--- src/rtl/spi_pkg.sv ---
// Shared types and constants for the single-byte SPI master.
package spi_pkg;

    localparam int SPI_WIDTH  = 8;
    localparam int EDGE_TOTAL = 2 * SPI_WIDTH;

    typedef enum logic [2:0] {
        IDLE  = 3'd0,
        SETUP = 3'd1,
        SHIFT = 3'd2,
        DONE  = 3'd3
    } spi_state_e;

endpackage

--- src/rtl/spi_clk_gen.sv ---
// SCLK divider: one strobe per half-period while enabled, SCLK parked at the idle level otherwise.
module spi_clk_gen #(
    parameter int CLK_DIV = 4
) (
    input  logic clk,
    input  logic reset,
    input  logic en,
    input  logic idle_level,
    output logic sclk,
    output logic lead_edge,
    output logic trail_edge,
    output logic period_end
);

    localparam int CW = (CLK_DIV > 1) ? $clog2(CLK_DIV) : 1;
    localparam logic [CW-1:0] DIV_LAST = CW'(CLK_DIV - 1);

    logic [CW-1:0] div_cnt_reg;
    logic          sclk_reg;
    logic          tick;

    // The strobe fires in the first cycle of each half-period, so SCLK moves one clock
    // after SHIFT is entered and then every CLK_DIV clocks.
    assign tick       = en && (div_cnt_reg == '0);
    assign period_end = en && (div_cnt_reg == DIV_LAST);
    assign lead_edge  = tick && (sclk_reg == idle_level);
    assign trail_edge = tick && (sclk_reg != idle_level);
    assign sclk       = sclk_reg;

    always_ff @(posedge clk or negedge reset) begin
        if (!reset) begin
            div_cnt_reg <= '0;
            sclk_reg    <= 1'b0;
        end else if (!en) begin
            div_cnt_reg <= '0;
            sclk_reg    <= idle_level;
        end else begin
            div_cnt_reg <= period_end ? '0 : div_cnt_reg + 1'b1;
            if (tick) begin
                sclk_reg <= ~sclk_reg;
            end
        end
    end

endmodule

--- src/rtl/spi_master.sv ---
// Single-byte full-duplex SPI master, MSB first, all four CPOL/CPHA modes.
// Transfer framing: SETUP (CLK_DIV clocks) -> SHIFT (16 half-periods) -> DONE (CLK_DIV clocks).
module spi_master
    import spi_pkg::*;
#(
    parameter int CLK_DIV = 4
) (
    input  logic                 clk,
    input  logic                 reset,
    input  logic                 read,
    input  logic                 write,
    input  logic [SPI_WIDTH-1:0] datain,
    input  logic                 cpol,
    input  logic                 cpha,
    input  logic                 miso,
    output logic                 sclk,
    output logic                 mosi,
    output logic                 ss,
    output logic [2:0]           stateout,
    output logic [SPI_WIDTH-1:0] miso_dataout
);

    localparam int CW  = (CLK_DIV > 1) ? $clog2(CLK_DIV) : 1;
    localparam int ECW = $clog2(EDGE_TOTAL + 1);
    localparam logic [CW-1:0]  WAIT_LAST     = CW'(CLK_DIV - 1);
    localparam logic [ECW-1:0] EDGE_FINAL    = ECW'(EDGE_TOTAL);
    localparam logic [ECW-1:0] EDGE_LAST_IDX = ECW'(EDGE_TOTAL - 1);

    spi_state_e state_reg, state_next;

    logic [CW-1:0]        wait_cnt_reg, wait_cnt_next;
    logic [ECW-1:0]       edge_cnt_reg, edge_cnt_next;
    logic [SPI_WIDTH-1:0] tx_shift_reg, tx_shift_next;
    logic [SPI_WIDTH-1:0] rx_shift_reg, rx_shift_next;
    logic [SPI_WIDTH-1:0] miso_data_reg, miso_data_next;
    logic                 cpol_lat_reg, cpol_lat_next;
    logic                 cpha_lat_reg, cpha_lat_next;
    logic                 read_lat_reg, read_lat_next;
    logic                 write_lat_reg, write_lat_next;
    logic                 ss_reg, ss_next;
    logic                 mosi_reg, mosi_next;

    logic sclk_en;
    logic sclk_idle;
    logic lead_edge;
    logic trail_edge;
    logic period_end;
    logic sample_edge;
    logic drive_edge;

    // In IDLE the live cpol sets the parked level; once a transfer starts the latched copy does.
    assign sclk_en   = (state_reg == SHIFT);
    assign sclk_idle = (state_reg == IDLE) ? cpol : cpol_lat_reg;

    spi_clk_gen #(
        .CLK_DIV(CLK_DIV)
    ) u_clk_gen (
        .clk       (clk),
        .reset     (reset),
        .en        (sclk_en),
        .idle_level(sclk_idle),
        .sclk      (sclk),
        .lead_edge (lead_edge),
        .trail_edge(trail_edge),
        .period_end(period_end)
    );

    assign stateout     = state_reg;
    assign ss           = ss_reg;
    assign mosi         = mosi_reg;
    assign miso_dataout = miso_data_reg;

    always_ff @(posedge clk or negedge reset) begin
        if (!reset) begin
            state_reg <= IDLE;
        end else begin
            state_reg <= state_next;
        end
    end

    always_ff @(posedge clk or negedge reset) begin
        if (!reset) begin
            wait_cnt_reg  <= '0;
            edge_cnt_reg  <= '0;
            tx_shift_reg  <= '0;
            rx_shift_reg  <= '0;
            miso_data_reg <= '0;
            cpol_lat_reg  <= 1'b0;
            cpha_lat_reg  <= 1'b0;
            read_lat_reg  <= 1'b0;
            write_lat_reg <= 1'b0;
            ss_reg        <= 1'b1;
            mosi_reg      <= 1'b0;
        end else begin
            wait_cnt_reg  <= wait_cnt_next;
            edge_cnt_reg  <= edge_cnt_next;
            tx_shift_reg  <= tx_shift_next;
            rx_shift_reg  <= rx_shift_next;
            miso_data_reg <= miso_data_next;
            cpol_lat_reg  <= cpol_lat_next;
            cpha_lat_reg  <= cpha_lat_next;
            read_lat_reg  <= read_lat_next;
            write_lat_reg <= write_lat_next;
            ss_reg        <= ss_next;
            mosi_reg      <= mosi_next;
        end
    end

    always_comb begin
        state_next     = state_reg;
        wait_cnt_next  = '0;
        edge_cnt_next  = edge_cnt_reg;
        tx_shift_next  = tx_shift_reg;
        rx_shift_next  = rx_shift_reg;
        miso_data_next = miso_data_reg;
        cpol_lat_next  = cpol_lat_reg;
        cpha_lat_next  = cpha_lat_reg;
        read_lat_next  = read_lat_reg;
        write_lat_next = write_lat_reg;
        ss_next        = ss_reg;
        mosi_next      = mosi_reg;
        sample_edge    = 1'b0;
        drive_edge     = 1'b0;

        case (state_reg)
            IDLE: begin
                ss_next   = 1'b1;
                mosi_next = 1'b0;
                if (read || write) begin
                    state_next     = SETUP;
                    cpol_lat_next  = cpol;
                    cpha_lat_next  = cpha;
                    read_lat_next  = read;
                    write_lat_next = write;
                    edge_cnt_next  = '0;
                    rx_shift_next  = '0;
                    ss_next        = 1'b0;
                    // CPHA=0 presents bit 7 during SETUP, so the shifter starts one bit ahead.
                    if (cpha) begin
                        tx_shift_next = datain;
                        mosi_next     = 1'b0;
                    end else begin
                        tx_shift_next = {datain[SPI_WIDTH-2:0], 1'b0};
                        mosi_next     = write && datain[SPI_WIDTH-1];
                    end
                end
            end

            SETUP: begin
                if (wait_cnt_reg == WAIT_LAST) begin
                    state_next = SHIFT;
                end else begin
                    wait_cnt_next = wait_cnt_reg + 1'b1;
                end
            end

            SHIFT: begin
                sample_edge = cpha_lat_reg ? trail_edge : lead_edge;
                drive_edge  = cpha_lat_reg ? lead_edge
                                           : (trail_edge && (edge_cnt_reg != EDGE_LAST_IDX));
                if (lead_edge || trail_edge) begin
                    edge_cnt_next = edge_cnt_reg + 1'b1;
                end
                if (sample_edge) begin
                    rx_shift_next = {rx_shift_reg[SPI_WIDTH-2:0], miso};
                end
                if (drive_edge) begin
                    mosi_next     = write_lat_reg && tx_shift_reg[SPI_WIDTH-1];
                    tx_shift_next = {tx_shift_reg[SPI_WIDTH-2:0], 1'b0};
                end
                // Hold the final half-period after the 16th edge before closing the frame.
                if ((edge_cnt_reg == EDGE_FINAL) && period_end) begin
                    state_next = DONE;
                    if (read_lat_reg) begin
                        miso_data_next = rx_shift_reg;
                    end
                end
            end

            DONE: begin
                if (wait_cnt_reg == WAIT_LAST) begin
                    state_next = IDLE;
                    ss_next    = 1'b1;
                    mosi_next  = 1'b0;
                end else begin
                    wait_cnt_next = wait_cnt_reg + 1'b1;
                end
            end

            default: begin
                state_next = IDLE;
                ss_next    = 1'b1;
                mosi_next  = 1'b0;
            end
        endcase
    end

endmodule

--- config.mk ---
export PLATFORM = ihp-sg13g2
export DESIGN_NAME = spi_master
export DESIGN_NICKNAME = d
export VERILOG_FILES = /design/src/rtl/spi_pkg.sv /design/src/rtl/spi_clk_gen.sv /design/src/rtl/spi_master.sv
export SDC_FILE = /design/constraint.sdc
export NUM_CORES = 1
export LEC_CHECK = 0
export ABC_AREA = 1
export BUFFER_PORTS_ARGS = -buffer_cell sg13g2_buf_2
export CORE_MARGIN = 24
export CORE_UTILIZATION = 50
export DETAILED_ROUTE_END_ITERATION = 8
export GPL_TIMING_DRIVEN = 0
export PLACE_DENSITY_LB_ADDON = 0.25
export SYNTH_ARGS = -nofsm -noshare
export SYNTH_HDL_FRONTEND = slang
export SYNTH_SLANG_ARGS = --single-unit
export TNS_END_PERCENT = 10
--- constraint.sdc ---
create_clock -name clk -period 1.9 [get_ports clk]
set_input_delay 0.475 -clock clk [delete_from_list [all_inputs] [get_ports clk]]
set_output_delay 0.475 -clock clk [all_outputs]
set_load 0.05 [all_outputs]
* Yosys cells after proc, flatten, opt, wreduce, memory -nomap -nowiden
Cells that the tools add are included.
** Cells by class
- Multiplexer cells :: 32
- Divide/modulo/power cells :: 0
- $add $sub $neg :: 3
- Magnitude comparators :: 0
- Shift-type cells :: 0
- Reduce and logical (&&, ||, !) cells :: 23
- $mul :: 0
- Equal/unequal tests :: 17
- Bitwise logic cells :: 3
** Operators with widths (count)
- 8-bit two-way mux :: 5
- 8-bit case mux with 2 select lines :: 2
- 3-bit AND reduction :: 5
- 2-bit inequality test, second input constant :: 7
- 3-bit two-way mux :: 4
- 3-bit case mux with 4 select lines :: 1
- 1-bit two-way mux :: 11
- 5-bit two-way mux :: 2
- 5-bit case mux with 2 select lines :: 1
- 1-bit logical AND :: 8
- 2-bit two-way mux :: 4
- 3-bit by 2-bit equality test with 1-bit output, second input constant :: 2
- 5-bit by 1-bit adder with 5-bit output, second input constant :: 1
- 5-bit equality test, second input constant :: 1
- 5-bit by 4-bit inequality test with 1-bit output, second input constant :: 1
- 2-bit by 1-bit adder with 2-bit output, second input constant :: 2
- 2-bit equality test, second input constant :: 2
- 1-bit case mux with 4 select lines :: 1
- 2-bit AND reduction :: 2
- 4-bit AND reduction :: 1
- 2-bit OR reduction :: 2
- 3-bit by 1-bit equality test with 1-bit output, second input constant :: 1
- 3-bit logical NOT :: 1
- 1-bit NOT :: 3
- 7 further kinds :: 8
** Storage, ports and cells
- Bits in read-only memories :: 0
- Bits of input ports :: 15
- Bits in latches :: 0
- Output and inout bits :: 14
- Flip-flop bits (word level) :: 43
- Word-level logic and storage cells :: 92
- Memory bits (writable) :: 0
- Memories kept :: 0

* Depth between registers and ports, before layout
Gate-level depths: netlist of run 1.
- Depth in word-level cells :: 8
- Mapped depth :: 12
- Mapped depth without buffers :: 11

* Hierarchy
From an unflattened synthesis of run 1, not the netlist that was laid out.
** Second synthesis, totals
- Cell total of the unflattened synthesis :: 270
- Area total of the unflattened synthesis :: 3873.7 um^2
** By module, submodules not included
- spi_master :: cells an instance 249, seq. area each 1910.6 um^2, area an instance 3578.0 um^2, instances 1
- spi_clk_gen :: cells an instance 21, seq. area each 147.0 um^2, area an instance 295.7 um^2, instances 1

* Worst setup path before layout of run 1
Ideal clock, no wire load.
- Path type :: flip-flop to flip-flop
- Start point :: register state_reg[1] (netlist: stateout[1])
- End point :: register mosi_reg (netlist: mosi)
- Library setup time :: 0.119 ns
- Required time :: 1.781 ns
- Setup slack :: 0.617 ns
- Cell stages (with the launch flop) :: 12
- Arrival time :: 1.163 ns
- Path buffers :: 1
- Clock period less this slack :: 1.283 ns
- Cell sequence :: dfrbpq_1 > inv_2 > nor2_2 > inv_4 > nor3_2 > inv_2 > a21oi_2 > nand2_2 > buf_4 > nand2_1 > nand2_1 > nand2_1
** Between the ends
- Word-level cells in the longest chain between the ends :: 8
- Elaborated cells between the ends (all ways) :: 17
- Classes of those cells :: eq/ne (7); mux (3); bitwise (1); reduce/logical (6)
** Ends and longest elaborated chain
- from (decl) :: line spi_master.sv:29 : spi_state_e state_reg, state_next;
- from (signal assigned) :: line spi_master.sv:77 : state_reg <= state_next;
- 3-bit logical NOT :: line spi_master.sv:53, spi_master.sv:125
- 1-bit two-way mux :: line spi_master.sv:53 : assign sclk_idle = (state_reg == IDLE) ? cpol : cpol_lat_reg;
- 1-bit inequality test :: line spi_clk_gen.sv:27 : assign trail_edge = tick && (sclk_reg != idle_level);
- 1-bit logical AND :: line spi_clk_gen.sv:27
- 1-bit logical AND :: line spi_master.sv:160 : : (trail_edge && (edge_cnt_reg != EDGE_LAST_IDX));
- 1-bit two-way mux :: line spi_master.sv:159 : drive_edge = cpha_lat_reg ? lead_edge
- 2-bit inequality test (no line)
- 3-bit AND reduction (no line)
- to (signal assigned) :: line spi_master.sv:105 : mosi_reg <= mosi_next;
- to (decl) :: line spi_master.sv:41 : logic mosi_reg, mosi_next;
Parallel ways exist; a longest one is shown, timed or not.
A chain may end at the register's enable or synchronous reset.

* Final worst setup path of run 1
Same ends and word-level chain as after synthesis.

==> summary.txt, run 1 <==
Finish
  • Layout Nets: roughly 330
  • Share of cells above drive strength 1: 0.162
  • Fillers: 395
  • Core Util, Final: 0.599
  • Design area: 4330 um^2
  • Register area: around 2000 um^2
  • Layout Cells excl Fill: 314
  • N_diodes: 0
  • Area of the multi-input gates: 1480 um^2
  • Area grow syn2layout: 13.5%

Clocking
  • # hold bufs at CTS: 0
  • Max Root-Sink Buffers: 2
  • Clock latency on the worst-skew pair: 0.23 ns
  • Clk sink count: 42
  • Clock tree root driver cell: buf_4
  • Clock-pin slew on the worst setup and hold paths: roughly 0.05 ns
  • CTS tree: built
  • H-tree depth: 3
  • Num CTS Buffers: 9
  • Post-CTS sizing: 0
  • Post-CTS setup buffers: 0

Job
  • Max_cap viols: 0

Timing
  • Minimum clock period after layout: 1.54 ns
  • RSZ-0062 raised after global routing: false
  • Worst relative slew slack: 0.885
  • WHS: around 0.25 ns
  • Slew Limit Fails: 0
  • Setup TNS Final: 0 ns
  • Fin crit share: 0.811
  • Final setup vio count: 0
  • Setup WS post-layout: about 0.36 ns
  • Fmax: 0.649 GHz
  • Endpoints failing hold: 0
  • Max-fanout violation count: 0
  • Worst-Margin Slew: between 0.2 and 0.3 ns
  • Setup Skew: 0.00847 ns

Synthesis
  • Post-synthesis cell type count: 27
  • Flops & latches, synth: 42
  • Synth area leader: dfrbpq_1
  • Yosys top cell area share: 0.539
  • YS warnings: 1
  • Synth Instances: between 200 and 300
  • Syn_nets: roughly 270
  • Syn_area_per_cell: between 10 and 15 um^2
  • Post-synthesis instance area: 3820 um^2
  • Dominant synthesized flop cell: dfrbpq_1
  • Xor-xnor portion of the synthesized cell area: 0.00380
  • Compound-cell area share of the yosys netlist: 0.108
  • Post-synthesis sequential area ratio: 0.539
  • Largest family of logic cells by synthesized area: simple AND/OR/NAND/NOR gates
  • Most frequent cell after synthesis: nand2_1
  • Commonest cells post-synth: nand2_1, dfrbpq_1, nand3_1, inv_1, o21ai_1
  • Synth top area cells: dfrbpq_1, nand2_1, nand3_1
  • Simple-Gate Fraction of Synth Area: 0.270
  • Mux cell area share after synthesis: 0.00476

Placed design
  • Post-DP Area: approximately 4200 um^2
  • DP Wirelength: 5150 um
  • Global placement routability congestion: around 0.47
  • Place WS: roughly 0.27 ns
  • # placed instances: 299
  • Port bufs: 26

Critical path
  • Required time of the critical path: approximately 2.0 ns
  • Critical-path cell list: inv_2 -> nor2_2 -> buf_1 -> inv_4 -> nor3_2 -> inv_2 -> a21oi_2 -> nand2_2 -> buf_4 -> buf_1 -> nand2_1 -> nand2_1 -> nand2_1
  • Critical path type: register to register
  • Cell mode on critical path: nand2_1
  • Worst path arrival time: between 1.5 and 2 ns
  • Worst-path fanout max: 8
  • Crit-path leading delay family: buffers and inverters
  • CP bufs+invs: 6
  • Critical Path Sink Type: register
  • Crit start category: register
  • R2R setup slack: about 0.36 ns
  • Slowest-stage cell, CP: dfrbpq_1
  • Worst r2r src: stateout[1]
  • Setup crit start: stateout[1]
  • Critical Path Max Stage Delay: 0.23 ns

Floorplan
  • Width of the chip: ~140 um
  • Taps Inserted: 0
  • IO Count: 29
  • Cell Rows: 22
  • Core ar.: 7220 um^2
  • Die ar.: 18300 um^2
  • Die H: 135 um
  • Initial Utilization: 0.528

Detailed routing
  • DR WL/cell: 21.6 um
  • Vias per cell: between 5 and 6
  • Drt initial violations: between 100 and 150
  • Post-route ant nets: 0
  • DRC viols: 0
  • First drt pass iteration count: 4
  • Via Count: about 1800
  • Routed wire length: about 6800 um

Power and ir drop
  • Leakage power: ~200 nW
  • Power Dens Cells: 679 nW/um^2
  • Pwr Total: around 2.9 mW
  • Max VDD drop: approximately 8100 uV

GRT
  • Largest net degree at the start of global routing: 9
  • Initial antenna violation count: 0
  • Number of global-route vias before repair: 1846
  • Grt ovf: 0
  • Total track usage: 0.0535
  • First-pass GRT wire length: around 11000 um

Worst hold path
  • HP Class: register to register
  • Hold Startpoint: wait_cnt_reg[0]

Run status
  • Status: complete, no violations
power by group:
group / internal, mW / total [mW] / switching, mW
combinational: 0.285 / 0.876 / 0.590
sequential: 1.57 / 1.68 / 0.105
clock: 0.184 / 0.389 / 0.205
cells in the final DEF, fill, tap and decap left out, drive strengths merged, types with 4 or more instances in the layout:
cell / synthesis / routed
nor2b: 4 / 4
o21ai: 20 / 20
nor2: 18 / 18
nand3: 34 / 34
a22oi: 7 / 7
buf: 9 / 60
inv: 34 / 40
nand2: 62 / 62
a21oi: 15 / 15
dfrbpq: 42 / 42
layout make-up:
cell class | instances | share of cell area
clock buffer | 9 | 0.0302
inverter | 34 | 0.0461
sequential | 42 | 0.475
timing repair buffer | 42 | 0.0813
buffer | 9 | 0.0176
tie | 1 | 0.00168
clock inverter | 6 | 0.00754
multi-input combinational | 171 | 0.341
kinds of logic (layout without fill, tap and decap cells):
kind of cell,after synthesis,count (layout)
buf+inv,43,100
flops,42,42
mux,1,1
compound gates,43,43
xor+xnor,1,1
simple gates,126,126
other cells,1,1
layer usage:
metal   global-route usage  wire length [um]  up-vias  part of all wire
Metal1                   -                 -      978                 -
Metal4                   0               183        0             0.027
Metal5                   0                 0        -                 0
Metal2               0.129              3610      789              0.53
Metal3              0.0891              2990       38              0.44
path summary, 6_finish.rpt:
check	endpoint	cells after the start
setup / recovery	mosi	13
hold / removal	wait_cnt_reg[0]	1
setup reg to reg	mosi	13
hold reg to reg	wait_cnt_reg[0]	1
max in group asynchronous	ss	3
min in group asynchronous	rx_shift_reg[2]	2
(Power assumes the default switching activity.)
==> run 2, diff against run 1 <==
Clock period 1.9 ns to 1.61 ns, I/O delays scaled along.
==> summary.txt, run 2 (synthesis results as in run 1) <==
Placed design
  • Global placement routability congestion: 0.466 (unchanged)
  • Port bufs: 26 (unchanged)
  • DP Wirelength: 5150 um (unchanged)
  • Post-DP Area: 4170 um^2 (unchanged)
  • # placed instances: 299 (unchanged)

Timing
  • Minimum clock period after layout: 1.41 ns (-0.126 ns)
  • Worst-Margin Slew: 0.240 ns (-0.0478 ns)
  • Final setup vio count: 0 (unchanged)
  • Endpoints failing hold: 0 (unchanged)
  • Fmax: 0.707 GHz (+8.9%)
  • RSZ-0062 raised after global routing: false
  • Slew Limit Fails: 0 (unchanged)
  • Setup TNS Final: 0 ns (unchanged)
  • Fin crit share: 0.879 (+0.0680)
  • Setup Skew: 0.00714 ns (-0.00133 ns)
  • Max-fanout violation count: 0 (unchanged)
  • Worst relative slew slack: 0.904 (+0.0191)

Floorplan
  • Cell Rows: 22 (unchanged)
  • Die H: 135 um (unchanged)
  • Taps Inserted: 0 (unchanged)
  • IO Count: 29 (unchanged)
  • Initial Utilization: 0.528 (unchanged)
  • Core ar.: 7220 um^2 (unchanged)
  • Width of the chip: 135 um (unchanged)
  • Die ar.: 18300 um^2 (unchanged)

Finish
  • N_diodes: 0 (unchanged)
  • Commonest non-fill, non-tap cell in the layout: nand2_1
  • Layout Nets: 329 (+1.2%)
  • Layout Cells excl Fill: 318 (+1.3%)
  • Design area: 4370 um^2 (+0.84%)
  • Area grow syn2layout: 14.5%
  • Most frequent cells in the layout: nand2_1, dfrbpq_1, inv_1, nand3_1, buf_2
  • Fillers: 389 (-1.5%)
  • Share of cells above drive strength 1: 0.170 (+0.00739)

Clocking
  • Num CTS Buffers: 9 (unchanged)
  • Clock-pin slew on the worst setup and hold paths: 0.04 ns (about the same)
  • H-tree depth: 3 (unchanged)
  • Clock latency on the worst-skew pair: 0.23 ns (about the same)
  • CTS tree: built
  • Max Root-Sink Buffers: 2 (unchanged)
  • Clk sink count: 42 (unchanged)
  • Clock tree root driver cell: buf_4

Power and ir drop
  • Max VDD drop: 9620 uV (+19%)
  • Power Dens Cells: 802 nW/um^2 (+18%)
  • Leakage power: 199 nW (-0.67%)

Detailed routing
  • Drt initial violations: 154 (+40%)
  • Vias per cell: 5.74 (-0.16%)
  • Post-route ant nets: 0 (unchanged)
  • Via Count: 1825 (+1.1%)
  • DR WL/cell: 21.5 um (-0.59%)
  • DRC viols: 0 (unchanged)
  • First drt pass iteration count: 4 (unchanged)
  • Routed wire length: 6830 um (+0.68%)

Critical path
  • Critical path type: register to register
  • Worst path arrival time: 1.50 ns (-0.15 ns)
  • Critical Path Sink Type: register
  • Required time of the critical path: 1.70 ns (-0.31 ns)
  • Critical-path cell list: inv_2 -> nor2_2 -> buf_2 -> inv_4 -> nor2_1 -> nand3_1 -> buf_1 -> buf_2 -> buf_1 -> o21ai_1
  • Worst-path fanout max: 8 (unchanged)
  • Crit start category: register
  • Slowest-stage cell, CP: dfrbpq_1
  • Critical Path Max Stage Delay: 0.23 ns (about the same)

GRT
  • Largest net degree at the start of global routing: 9 (unchanged)
  • Grt ovf: 0 (unchanged)
  • Initial antenna violation count: 0 (unchanged)
  • First-pass GRT wire length: 10900 um (unchanged)
  • Number of global-route vias before repair: 1846 (unchanged)
  • Total track usage: 0.0535 (unchanged)

Job
  • Max_cap viols: 0 (unchanged)

Worst hold path
  • HP Class: register to register

Run status
  • Status: complete, no violations
## run 2: cell count changes in the layout (fill, tap and decap cells not counted), sizes merged
cell | before | now
buf | 60 | 64
## run 2: path summary, 6_finish.rpt
kind / from / end / slack (ns) / cells after the start
min in group asynchronous: reset / rx_shift_reg[2] / 0.48 / 2
max in group asynchronous: reset / ss / 0.76 / 3
max: stateout[1] / miso_dataout[5] / 0.20 / 10
max reg2reg: stateout[1] / miso_dataout[5] / 0.20 / 10
min: wait_cnt_reg[0] / wait_cnt_reg[0] / 0.25 / 1
min reg2reg: wait_cnt_reg[0] / wait_cnt_reg[0] / 0.25 / 1
## run 2: final cells by class
| cell class | instances | area (um^2) | share of cell area |
|---|---|---|---|
| clock inverters | 6 | 32.7 | 0.00748 |
| multi-input cells | 171 | 1480 | 0.339 |
| flip-flops and latches | 42 | 2060 | 0.471 |
| tie cells | 1 | 7.26 | 0.00166 |
| repair buffers | 46 | 385 | 0.0881 |
| clock buffers | 9 | 131 | 0.0299 |
| plain buffers | 9 | 76.2 | 0.0174 |
| inverters | 34 | 200 | 0.0457 |
## run 2: critical path: cells and delay by family, from the launching register on
family | cells | cell delay (ns)
and+or+nand+nor | 3 | 0.24
buffers and inverters | 6 | 0.67
AOI/OAI and AO/OA | 1 | 0.12
DFF | 1 | 0.23
## run 2: repair_timing
item | 4_1_cts | 5_1_grt
hold buffers | 0 | 0
setup buffers | 0 | 4
endpoints found under the hold margin | 0 | 0
resized for setup | 0 | 3
setup endpoints to repair | 0 | 11
## run 2: power by group
group / internal (mW) / switching, mW
Combinational: 0.355 / 0.708
Clock: 0.217 / 0.241
Sequential: 1.86 / 0.125
## run 2: metrics by stage
stage | hold slack, ns | util | total power [mW] | setup slack, ns
final | 0.254 | 0.604 | 3.50 | 0.195
after global routing | 0.271 | 0.604 | 3.71 | 0.0618
after CTS | 0.258 | 0.599 | 3.49 | 0.0743
after detailed placement | 0.245 | 0.577 | 3.03 | 0.0489
after global placement | 0.242 | 0.561 | 2.98 | 0.243
after floorplan | 0.232 | - | 2.72 | 0.327
## run 2: routing by layer
| layer | vias to the layer above | global-route usage | routed length (um) | share of wire |
|---|---|---|---|---|
| Metal4 | 0 | 0 | 137 | 0.020 |
| Metal3 | 27 | 0.0891 | 3040 | 0.44 |
| Metal2 | 813 | 0.129 | 3660 | 0.54 |
| Metal1 | 985 | - | - | - |
| Metal5 | - | 0 | 0 | 0 |
==> run 3, diff against run 2 <==
Settings changed: RECOVER_POWER set to 50.
==> summary.txt, run 3 (synthesis results as in run 1) <==
Run status
  • Status: complete, no violations

Detailed routing
  • Vias per cell: 5.77 (+0.60%)
  • Routed wire length: 6820 um (-0.19%)
  • First drt pass iteration count: 4 (unchanged)
  • DR WL/cell: 21.4 um (-0.19%)
  • Via Count: 1836 (+0.60%)
  • Post-route ant nets: 0 (unchanged)
  • Drt initial violations: 147 (-4.5%)
  • DRC viols: 0 (unchanged)
  • WL Metal3: 3040 um (+0.13%)
  • DR WL Metal4: 193 um (+41%)
  • DRT Metal2 WL: 3580 um (-2.0%)

Floorplan
  • Die ar.: 18300 um^2 (unchanged)
  • Taps Inserted: 0 (unchanged)
  • Die H: 135 um (unchanged)
  • Initial Utilization: 0.528 (unchanged)
  • Core ar.: 7220 um^2 (unchanged)
  • Cell Rows: 22 (unchanged)
  • IO Count: 29 (unchanged)
  • Width of the chip: 135 um (unchanged)

Clocking
  • Clk sink count: 42 (unchanged)
  • Clock latency on the worst-skew pair: 0.23 ns (about the same)
  • H-tree depth: 3 (unchanged)
  • Num CTS Buffers: 9 (unchanged)
  • # hold bufs at CTS: 0 (unchanged)
  • CTS tree: built
  • Max Root-Sink Buffers: 2 (unchanged)
  • Clock tree root driver cell: buf_4
  • Clock-pin slew on the worst setup and hold paths: 0.04 ns (about the same)

GRT
  • Total track usage: 0.0535 (unchanged)
  • Grt ovf: 0 (unchanged)
  • Initial antenna violation count: 0 (unchanged)
  • First-pass GRT wire length: 10900 um (unchanged)
  • Number of global-route vias before repair: 1846 (unchanged)
  • Largest net degree at the start of global routing: 9 (unchanged)

Critical path
  • Worst r2r src: stateout[1]
  • Critical-path cell list: inv_2 -> nor2_2 -> buf_2 -> inv_4 -> nor2_1 -> nand3_1 -> buf_1 -> buf_2 -> buf_1 -> o21ai_1
  • CP bufs+invs: 6 (unchanged)
  • Critical Path Max Stage Delay: 0.23 ns (about the same)
  • Worst path arrival time: 1.49 ns (about the same)
  • Slowest-stage cell, CP: dfrbpq_1
  • Worst r2r path cells: 10 (unchanged)
  • Crit start category: register
  • R2R setup slack: 0.21 ns (+0.02 ns)
  • Required time of the critical path: 1.70 ns (about the same)
  • Crit-path leading delay family: buffers and inverters
  • Capturing point of the worst reg2reg path: miso_dataout[5]
  • Critical Path Sink Type: register
  • Critical path type: register to register
  • Worst-path fanout max: 8 (unchanged)

Power and ir drop
  • Max VDD drop: 6580 uV (-32%)
  • Comb pwr share: 0.303 (about the same)
  • Internal Power: 2.43 mW (about the same)
  • Flop pwr share: 0.566 (about the same)
  • Net switching power figure: 1.07 mW (-0.18%)
  • Clock share of power: 0.131 (about the same)
  • Sw frac: 0.306 (about the same)
  • Leakage power: 198 nW (about the same)
  • Power Dens Cells: 802 nW/um^2 (about the same)

Worst hold path
  • Hold depth: 1 (unchanged)
  • Hold Startpoint: wait_cnt_reg[0]
  • HP Class: register to register
  • Hold Crit Endpoint: wait_cnt_reg[0]

Finish
  • Share of cells above drive strength 1: 0.164 (-0.00629)
  • Design area: 4360 um^2 (about the same)
  • Area grow syn2layout: 14.4% (about the same)
  • Commonest non-fill, non-tap cell in the layout: nand2_1
  • Layout Nets: 329 (unchanged)
  • N_diodes: 0 (unchanged)
  • Most frequent cells in the layout: nand2_1, dfrbpq_1, inv_1

Timing
  • Worst-Margin Slew: 0.240 ns (unchanged)
  • Setup Skew: 0.00737 ns (+0.000225 ns)
  • Slew Limit Fails: 0 (unchanged)
  • Setup TNS Final: 0 ns (unchanged)
  • Max-fanout violation count: 0 (unchanged)
  • Endpoints failing hold: 0 (unchanged)
  • Fmax: 0.716 GHz (+1.3%)
  • Worst relative slew slack: 0.904 (unchanged)
  • Final setup vio count: 0 (unchanged)
  • Minimum clock period after layout: 1.40 ns (-0.0188 ns)
  • Fin crit share: 0.867 (-0.0117)
  • RSZ-0062 raised after global routing: false

Placed design
  • Port bufs: 26 (unchanged)
  • DP Wirelength: 5150 um (unchanged)
  • Global placement routability congestion: 0.466 (unchanged)
  • Post-DP Area: 4170 um^2 (unchanged)

Job
  • Max_cap viols: 0 (unchanged)
run 3: per-stage QoR:
step	utilization	worst slack (ns)	total power, mW	instances	hold slack, ns
floorplan	-	0.327	2.72	257	0.232
global placement	0.561	0.243	2.98	283	0.242
detailed placement	0.577	0.0489	3.03	299	0.245
CTS	0.599	0.0743	3.49	314	0.258
global route	0.604	0.0425	3.71	318	0.272
finish	0.604	0.214	3.50	318	0.255
run 3: worst max-delay path by stage:
stage / startpoint / depth (start not counted) / to
global route: stateout[0] / 12 / tx_shift_reg[2]
CTS: stateout[1] / 13 / mosi
global placement: read / 7 / rx_shift_reg[5]
detailed placement: read / 9 / tx_shift_reg[3]
finish: stateout[1] / 10 / miso_dataout[5]
floorplan: stateout[1] / 11 / mosi
run 3: per-layer routing:
| metal | track usage | vias up | share of wire |
|---|---|---|---|
| Metal2 | 0.129 | 816 | 0.53 |
| Metal5 | 0 | - | 0 |
| Metal4 | 0 | 0 | 0.028 |
| Metal1 | - | 985 | - |
| Metal3 | 0.0891 | 35 | 0.45 |
run 3: final cells by class:
class                      instances  area, um^2
buffer                             9        76.2
multi-input combinational        171        1480
tie                                1        7.26
fill                             390        2860
sequential                        42        2060
clock buffer                       9         131
clock inverter                     6        32.7
timing repair buffer              46         383
inverter                          34         198
run 3: timing repair:
action	4_1_cts	5_1_grt
endpoints found under the setup margin	0	11
setup buffers	0	4
resized for setup	0	3
hold endpoints to repair	0	0
run 3: power groups by stage:
stage	Combinational (mW)	Clock (mW)	Sequential [mW]
6_report	1.06	0.458	1.98
5_1_grt	1.19	0.510	2.01
4_1_cts	1.04	0.472	1.98
3_5_place_dp	1.03	0	2.00
3_3_place_gp	0.983	0	1.99
2_1_floorplan	0.676	0	2.05
